$ cat src/rtl/apb_reg_slave_pkg.sv
// Shared types and helpers for the APB register slave.
// Imported by the decoder and the top-level completer.
package apb_reg_slave_pkg;

    typedef enum logic [1:0] {
        IDLE,
        WAIT,
        RESP
    } state_t;

    localparam int BYTE_OFFS_BITS = 2;

    function automatic int max_idx(input int n_rw, input int n_ro);
        return n_rw + n_ro - 1;
    endfunction

endpackage

$ cat src/rtl/apb_reg_slave_if.sv
// APB bus bundle between the environment driver and the register slave.
// Carries setup/access phase signals and the completer response.
interface apb_reg_slave_if #(
    parameter int AW = 32,
    parameter int DW = 32
);

    logic [AW-1:0] paddr;
    logic          psel;
    logic          penable;
    logic          pwrite;
    logic [DW-1:0] pwdata;
    logic [DW-1:0] prdata;
    logic          pready;
    logic          pslverr;

    modport master (
        output paddr, psel, penable, pwrite, pwdata,
        input  prdata, pready, pslverr
    );

    modport slave (
        input  paddr, psel, penable, pwrite, pwdata,
        output prdata, pready, pslverr
    );

endinterface

$ cat src/rtl/apb_reg_decoder.sv
// Combinational address decode for the register slave.
// Classifies a request as RW, RO or illegal and yields the bank-local index.
module apb_reg_decoder
    import apb_reg_slave_pkg::*;
#(
    parameter int APB_AW = 32,
    parameter int N_RW   = 4,
    parameter int N_RO   = 4,
    parameter int IDXW   = 3
) (
    input  logic [APB_AW-1:0] addr,
    input  logic              write,
    output logic              is_rw,
    output logic              is_ro,
    output logic [IDXW-1:0]   idx,
    output logic              err
);

    localparam int WW = APB_AW - BYTE_OFFS_BITS;
    localparam logic [WW-1:0] RW_END = WW'(N_RW);
    localparam logic [WW-1:0] LAST   = WW'(max_idx(N_RW, N_RO));

    logic [WW-1:0] word;
    logic          aligned;

    assign word    = addr[APB_AW-1:BYTE_OFFS_BITS];
    assign aligned = (addr[BYTE_OFFS_BITS-1:0] == '0);

    assign is_rw = aligned && (word < RW_END);
    assign is_ro = aligned && (word >= RW_END) && (word <= LAST);

    // RO index is relative to the start of the RO bank
    assign idx = is_ro ? IDXW'(word - RW_END) : IDXW'(word);
    assign err = !(is_rw || is_ro) || (is_ro && write);

endmodule

$ cat src/rtl/apb_reg_slave.sv
// APB completer with RW config bank, RO status bank and fixed wait states.
// Responses are fully registered so bus outputs stay stable through RESP.
module apb_reg_slave
    import apb_reg_slave_pkg::*;
#(
    parameter int                APB_AW      = 32,
    parameter int                APB_DW      = 32,
    parameter int                N_RW        = 4,
    parameter int                N_RO        = 4,
    parameter int                WAIT_CYCLES = 0,
    parameter logic [APB_DW-1:0] RW_RST      = '0
) (
    input  logic                   clk,
    input  logic                   rst_n,
    apb_reg_slave_if.slave         apb,
    input  logic [N_RO*APB_DW-1:0] ro_data,
    output logic [N_RW*APB_DW-1:0] reg_q,
    output logic [N_RW-1:0]        wr_stb
);

    localparam int NREG = N_RW + N_RO;
    localparam int IDXW = (NREG > 1) ? $clog2(NREG) : 1;

    typedef logic [APB_DW-1:0] word_t;

    state_t                      state_q, state_d;
    logic [3:0]                  cnt_q, cnt_d;
    logic [APB_AW-1:0]           addr_q, addr_d;
    logic                        wr_q, wr_d;
    word_t                       wdata_q, wdata_d;
    logic [IDXW-1:0]             idx_q, idx_d;
    word_t                       prdata_q, prdata_d;
    logic                        pslverr_q, pslverr_d;
    logic                        pready_q, pready_d;
    logic [N_RW-1:0][APB_DW-1:0] regs_q, regs_d;
    logic [N_RW-1:0]             wr_stb_q, wr_stb_d;

    logic [N_RO-1:0][APB_DW-1:0] ro_w;
    logic [APB_AW-1:0]           req_addr;
    logic                        req_wr;
    logic                        dec_rw, dec_ro, dec_err;
    logic [IDXW-1:0]             dec_idx;
    word_t                       rd_word;
    logic                        enter_resp;

    assign ro_w = ro_data;

    // With no wait states the response is formed on the setup edge itself
    assign req_addr = (state_q == IDLE) ? apb.paddr : addr_q;
    assign req_wr   = (state_q == IDLE) ? apb.pwrite : wr_q;

    apb_reg_decoder #(
        .APB_AW(APB_AW),
        .N_RW  (N_RW),
        .N_RO  (N_RO),
        .IDXW  (IDXW)
    ) u_dec (
        .addr (req_addr),
        .write(req_wr),
        .is_rw(dec_rw),
        .is_ro(dec_ro),
        .idx  (dec_idx),
        .err  (dec_err)
    );

    always_comb begin
        rd_word = '0;
        for (int i = 0; i < N_RW; i++) begin
            if (dec_rw && dec_idx == IDXW'(i)) rd_word = regs_q[i];
        end
        for (int i = 0; i < N_RO; i++) begin
            if (dec_ro && dec_idx == IDXW'(i)) rd_word = ro_w[i];
        end
    end

    always_comb begin
        state_d    = state_q;
        cnt_d      = cnt_q;
        addr_d     = addr_q;
        wr_d       = wr_q;
        wdata_d    = wdata_q;
        idx_d      = idx_q;
        prdata_d   = prdata_q;
        pslverr_d  = pslverr_q;
        pready_d   = pready_q;
        regs_d     = regs_q;
        wr_stb_d   = '0;
        enter_resp = 1'b0;

        unique case (state_q)
            IDLE: begin
                if (apb.psel && !apb.penable) begin
                    addr_d  = apb.paddr;
                    wr_d    = apb.pwrite;
                    wdata_d = apb.pwdata;
                    if (WAIT_CYCLES == 0) begin
                        enter_resp = 1'b1;
                    end else begin
                        state_d = WAIT;
                        cnt_d   = 4'(WAIT_CYCLES - 1);
                    end
                end
            end
            WAIT: begin
                if (!apb.psel) begin
                    state_d = IDLE;
                end else if (cnt_q == 4'd0) begin
                    enter_resp = 1'b1;
                end else begin
                    cnt_d = cnt_q - 4'd1;
                end
            end
            RESP: begin
                if (!apb.psel || apb.penable) begin
                    if (apb.psel && wr_q && !pslverr_q) begin
                        for (int i = 0; i < N_RW; i++) begin
                            if (idx_q == IDXW'(i)) begin
                                regs_d[i]   = wdata_q;
                                wr_stb_d[i] = 1'b1;
                            end
                        end
                    end
                    state_d   = IDLE;
                    pready_d  = 1'b0;
                    prdata_d  = '0;
                    pslverr_d = 1'b0;
                end
            end
            default: state_d = IDLE;
        endcase

        if (enter_resp) begin
            state_d   = RESP;
            pready_d  = 1'b1;
            idx_d     = dec_idx;
            pslverr_d = dec_err;
            prdata_d  = (dec_err || req_wr) ? '0 : rd_word;
        end
    end

    always_ff @(posedge clk or negedge rst_n) begin
        if (!rst_n) begin
            state_q   <= IDLE;
            cnt_q     <= '0;
            addr_q    <= '0;
            wr_q      <= 1'b0;
            wdata_q   <= '0;
            idx_q     <= '0;
            prdata_q  <= '0;
            pslverr_q <= 1'b0;
            pready_q  <= 1'b0;
            regs_q    <= {N_RW{RW_RST}};
            wr_stb_q  <= '0;
        end else begin
            state_q   <= state_d;
            cnt_q     <= cnt_d;
            addr_q    <= addr_d;
            wr_q      <= wr_d;
            wdata_q   <= wdata_d;
            idx_q     <= idx_d;
            prdata_q  <= prdata_d;
            pslverr_q <= pslverr_d;
            pready_q  <= pready_d;
            regs_q    <= regs_d;
            wr_stb_q  <= wr_stb_d;
        end
    end

    assign apb.prdata  = prdata_q;
    assign apb.pready  = pready_q;
    assign apb.pslverr = pslverr_q;
    assign reg_q       = regs_q;
    assign wr_stb      = wr_stb_q;

endmodule

$ cat src/flat_wrapper.sv
// flat-port wrapper written by rule: the top's interface ports become plain ports
module apb_reg_slave_flat import apb_reg_slave_pkg::*;
#(
    parameter int                APB_AW      = 32,
    parameter int                APB_DW      = 32,
    parameter int                N_RW        = 4,
    parameter int                N_RO        = 4,
    parameter int                WAIT_CYCLES = 0,
    parameter logic [APB_DW-1:0] RW_RST      = '0
)
  (clk, rst_n, ro_data, reg_q, wr_stb, apb_paddr, apb_psel, apb_penable, apb_pwrite, apb_pwdata, apb_prdata, apb_pready, apb_pslverr);
  apb_reg_slave_if #(.AW(32), .DW(32)) apb_i ();
  input  logic clk;
  input  logic rst_n;
  input  logic [N_RO*APB_DW-1:0] ro_data;
  output logic [N_RW*APB_DW-1:0] reg_q;
  output logic [N_RW-1:0] wr_stb;
  input wire logic [$bits(apb_i.paddr)-1:0] apb_paddr;
  input wire logic [$bits(apb_i.psel)-1:0] apb_psel;
  input wire logic [$bits(apb_i.penable)-1:0] apb_penable;
  input wire logic [$bits(apb_i.pwrite)-1:0] apb_pwrite;
  input wire logic [$bits(apb_i.pwdata)-1:0] apb_pwdata;
  output wire logic [$bits(apb_i.prdata)-1:0] apb_prdata;
  output wire logic [$bits(apb_i.pready)-1:0] apb_pready;
  output wire logic [$bits(apb_i.pslverr)-1:0] apb_pslverr;
  assign apb_i.paddr = apb_paddr;
  assign apb_i.psel = apb_psel;
  assign apb_i.penable = apb_penable;
  assign apb_i.pwrite = apb_pwrite;
  assign apb_i.pwdata = apb_pwdata;
  assign apb_prdata = apb_i.prdata;
  assign apb_pready = apb_i.pready;
  assign apb_pslverr = apb_i.pslverr;
  apb_reg_slave #(.APB_AW(APB_AW), .APB_DW(APB_DW), .N_RW(N_RW), .N_RO(N_RO), .WAIT_CYCLES(WAIT_CYCLES), .RW_RST(RW_RST)) u_core (.clk(clk), .rst_n(rst_n), .apb(apb_i), .ro_data(ro_data), .reg_q(reg_q), .wr_stb(wr_stb));
endmodule
$ cat config.mk
export PLATFORM = ihp-sg13g2
export DESIGN_NAME = apb_reg_slave_flat
export DESIGN_NICKNAME = d
export VERILOG_FILES = /design/src/rtl/apb_reg_slave_pkg.sv /design/src/rtl/apb_reg_slave_if.sv /design/src/rtl/apb_reg_decoder.sv /design/src/rtl/apb_reg_slave.sv /design/src/flat_wrapper.sv
export SDC_FILE = /design/constraint.sdc
export NUM_CORES = 1
export LEC_CHECK = 0
export ABC_CLOCK_PERIOD_IN_PS = 2300
export BUFFER_PORTS_ARGS = -buffer_cell sg13g2_buf_4
export CAP_MARGIN = 20
export CELL_PAD_IN_SITES_DETAIL_PLACEMENT = 0
export CELL_PAD_IN_SITES_GLOBAL_PLACEMENT = 1
export CORE_MARGIN = 22
export CORE_UTILIZATION = 44
export CTS_BUF_LIST = sg13g2_buf_2
export CTS_CLUSTER_SIZE = 5
export DETAILED_ROUTE_END_ITERATION = 16
export HOLD_SLACK_MARGIN = 0.12
export PLACE_DENSITY_LB_ADDON = 0.15
export SLEW_MARGIN = 20
export SYNTH_ARGS = -nofsm -noshare
export SYNTH_HDL_FRONTEND = slang
export SYNTH_HIERARCHICAL = 1
export SYNTH_SLANG_ARGS = --single-unit
$ cat constraint.sdc
create_clock -name clk -period 2.3 [get_ports clk]
set_input_delay 0.345 -clock clk [delete_from_list [all_inputs] [get_ports clk]]
set_output_delay 0.345 -clock clk [all_outputs]
set_load 0.02 [all_outputs]
==> impl_metrics.toml <==
[run_status]
status = "completed"

[timing]
finalHoldViolCount = 0
whs_ns = 0.167
fin_crit_ns = 2.24
setup_viol = 0
relSlewSlack_pct = 76.7
max_freq_ghz = 0.447
skew_ns = 0.0305
drv_fanout = 0
drv_slew = 0
min_period_over_period_pct = 97.2
rsz0062_at_grt = "true"
fin_tns_setup_ns = 0
worst_pin_slew_ns = 0.585

[worst_setup_path]
startpoint = "u_core/apb.pready"
cp.required_ns = 2.65
cp-end-kind = "register"
crit_chain = "buf_1 > buf_8 > mux2_1 > nor4_2 > nand4_1 > buf_1 > nor3_2 > buf_8 > buf_1 > buf_8 > buf_4 > a21oi_1 > o21ai_1 > a22oi_1 > nor4_1 > or3_1"
slowest_delay_ns = 0.23
r2r-start = "u_core/apb.pready"
cp.arrival_ns = 2.59
path_max_fanout = 8
path_buf_inv = 7
critical-path-top-delay-family = "buffers and inverters"
worstSetupPathType = "reg2reg"
slowest_stage = "dfrbpq_2"
start_kind = "register"

[power_and_ir_drop]
ir_drop_mv = 4.75
p_per_area_nw_per_um2 = 315
power_leakage_uw = 1.49

[clocking]
h-tree-depth = 3
cts_root_buf = "buf_2"
clk_pin_slew_worst_paths_ns = 0.06
cts-buffers-inserted = 64
cts.sinks = 234
clock_latency_ns = 0.46
cts_tree = "built"
clk_path_buf_depth = 3

[die]
core_area_um2 = 50200
die-area_um2 = 72500
die_y_um = 269
start_util_pct = 44.5
die_x_um = 269
rows = 59
well_tap_count = 0
ios = 363

[finish]
insertedDiodeCount = 0
drive_gt1_share_pct = 31.3
finish.instance_area_um2 = 30500
area_growth_syn_to_layout_pct = 36.5
final_util_pct = 60.7
fin_nets = 1907

[global_routing]
overflow = 0
grt_pass1_vias = 11475
antenna_found_initial = 1
grt_max_degree = 9
grt_first_pass_wirelength_um = 93400
globalRouteTotalUtil_pct = 11.6

[job]
drv_cap = 0

[routing]
route.metal4.wl_um = 1670
firstDrtPassIters = 4
drtIter0Drc = 454
wl_um = 65800
wl_per_cell_um = 37.9
vias = 10681
metal3_length_um = 32700
ant_nets = 0
avgViaCountPerCell = 6.16
post-route-drc-count = 0
wl_metal2_um = 31400

[place]
gp_congestion = 0.640
portBuffers = 362
placedInstanceArea_um2 = 28000
dp_hpwl_um = 53700

[logic_synthesis]
syn_nets = 1292
ys_seq_elements = 234
yosysWarnings = 5
ys_types = 35
yosysSeqAreaShare_pct = 51.3
syn_area_um2 = 22300
synth_area_per_cell_um2 = 20.4
syn_inst = 1095

[hold_path]
hp-start = "ro_data[67]"
hold_path.class = "in2reg"
final timing paths:
check                                         to  slack [ns]  depth (start not counted)
setup / recovery            u_core/apb.prdata[6]        0.06                         16
hold / removal              u_core/apb.prdata[3]        0.17                          4
setup reg to reg            u_core/apb.prdata[6]        0.06                         16
hold reg to reg            u_core/apb.prdata[19]        0.30                          2
max in group asynchronous  u_core/apb.prdata[16]        1.45                          4
min in group asynchronous       u_core/reg_q[81]        0.25                          2
per-layer routing:
| metal | up-vias | part of all wire, % | global-route usage [%] |
|---|---|---|---|
| Metal2 | 5073 | 48 | 25.7 |
| Metal1 | 5395 | - | - |
| Metal3 | 208 | 50 | 21.1 |
| Metal5 | - | 0.10 | 0 |
| Metal4 | 5 | 2.5 | 0.120 |
power by group:
group          total [uW]  internal, uW  switching (uW)
clock                1610           586            1020
sequential           6400          6090             312
combinational        1570           894             680
final cells by class:
cell class / instances / area [um2]
Clock inverter: 25 / 142
Timing Repair Buffer: 646 / 8570
Sequential cell: 234 / 11500
Inverter: 30 / 165
Fill cell: 2522 / 19700
Clock buffer: 65 / 590
Multi-Input combinational cell: 734 / 9540
synthesized netlist by cell type, drive strengths merged:
| library cell | count | share of area [%] |
|---|---|---|
| nor4 | 21 | 1.4 |
| or2 | 15 | 0.61 |
| a221oi | 29 | 1.9 |
| dfrbpq | 234 | 51 |
| nand2 | 50 | 1.7 |
| a22oi | 48 | 2.3 |
| nand3b | 6 | 0.34 |
| nand4 | 2 | 0.098 |
| and4 | 2 | 0.13 |
| or4 | 1 | 0.065 |
| nor2b | 9 | 0.41 |
| o21ai | 79 | 3.2 |
| a21o | 38 | 2.2 |
| and2 | 22 | 0.89 |
| inv | 30 | 0.74 |
| buf | 97 | 5.5 |
| a21oi | 53 | 2.2 |
| xnor2 | 1 | 0.065 |
| or3 | 14 | 0.80 |
| nor3 | 9 | 0.37 |
| mux2 | 256 | 21 |
| nand3 | 21 | 0.85 |
| and3 | 2 | 0.11 |
| nor2 | 41 | 1.4 |
| nand2b | 15 | 0.66 |
per-stage QoR:
stage                     std cells  setup WS, ns  power [uW]
after global routing           1734       -0.0758        9920
after detailed placement       1548        -0.147        7970
after floorplan                1095        0.0968        7090
final                          1734        0.0644        9590
after global placement         1548       -0.0629        7960
after CTS                      1707        0.0131        9570
repair_timing:
| item | CTS | global route |
|---|---|---|
| hold endpoints to repair | 66 | 9 |
| hold buffers | 66 | 14 |
| resized for setup | 10 | 42 |
| setup endpoints to repair | 32 | 32 |
| setup buffers | 3 | 15 |
| pin swaps | 5 | 30 |
cells in the final DEF (no fill, tap or decap), types with 21 or more instances in the layout:
cell type	Yosys	final
buf_4	26	381
mux2_1	256	256
dfrbpq_1	234	233
buf_1	22	125
buf_2	36	107
dlygate4sd3_1	0	80
o21ai_1	79	79
inv_1	29	51
a22oi_1	48	48
a21oi_1	53	48
nand2_1	48	47
nor2_1	39	38
a21o_1	38	38
a221oi_1	29	29
and2_1	22	22
nand3_1	21	21
state kept, by name, indices dropped and copies added (netlist names), 3 cells and up:
name	flops
u_core/addr_q	32
u_core/apb.prdata	32
u_core/idx_q	3
u_core/reg_q	128
u_core/wdata_q	32
u_core/wr_stb	4
cells by family after synthesis:
kind of cell | synth area share [%]
simple gates | 9.78
flops | 51.3
buf+inv | 6.27
compound gates | 11.7
mux | 20.8
xor+xnor | 0.0650
tightest hold or removal path, delay by kind of cell:
kind	cells	cell delay, ns
compound gates	1	0.06
buf+inv	1	0.06
simple gates	2	0.14
No activity file was read; power rests on OpenSTA's default activity.
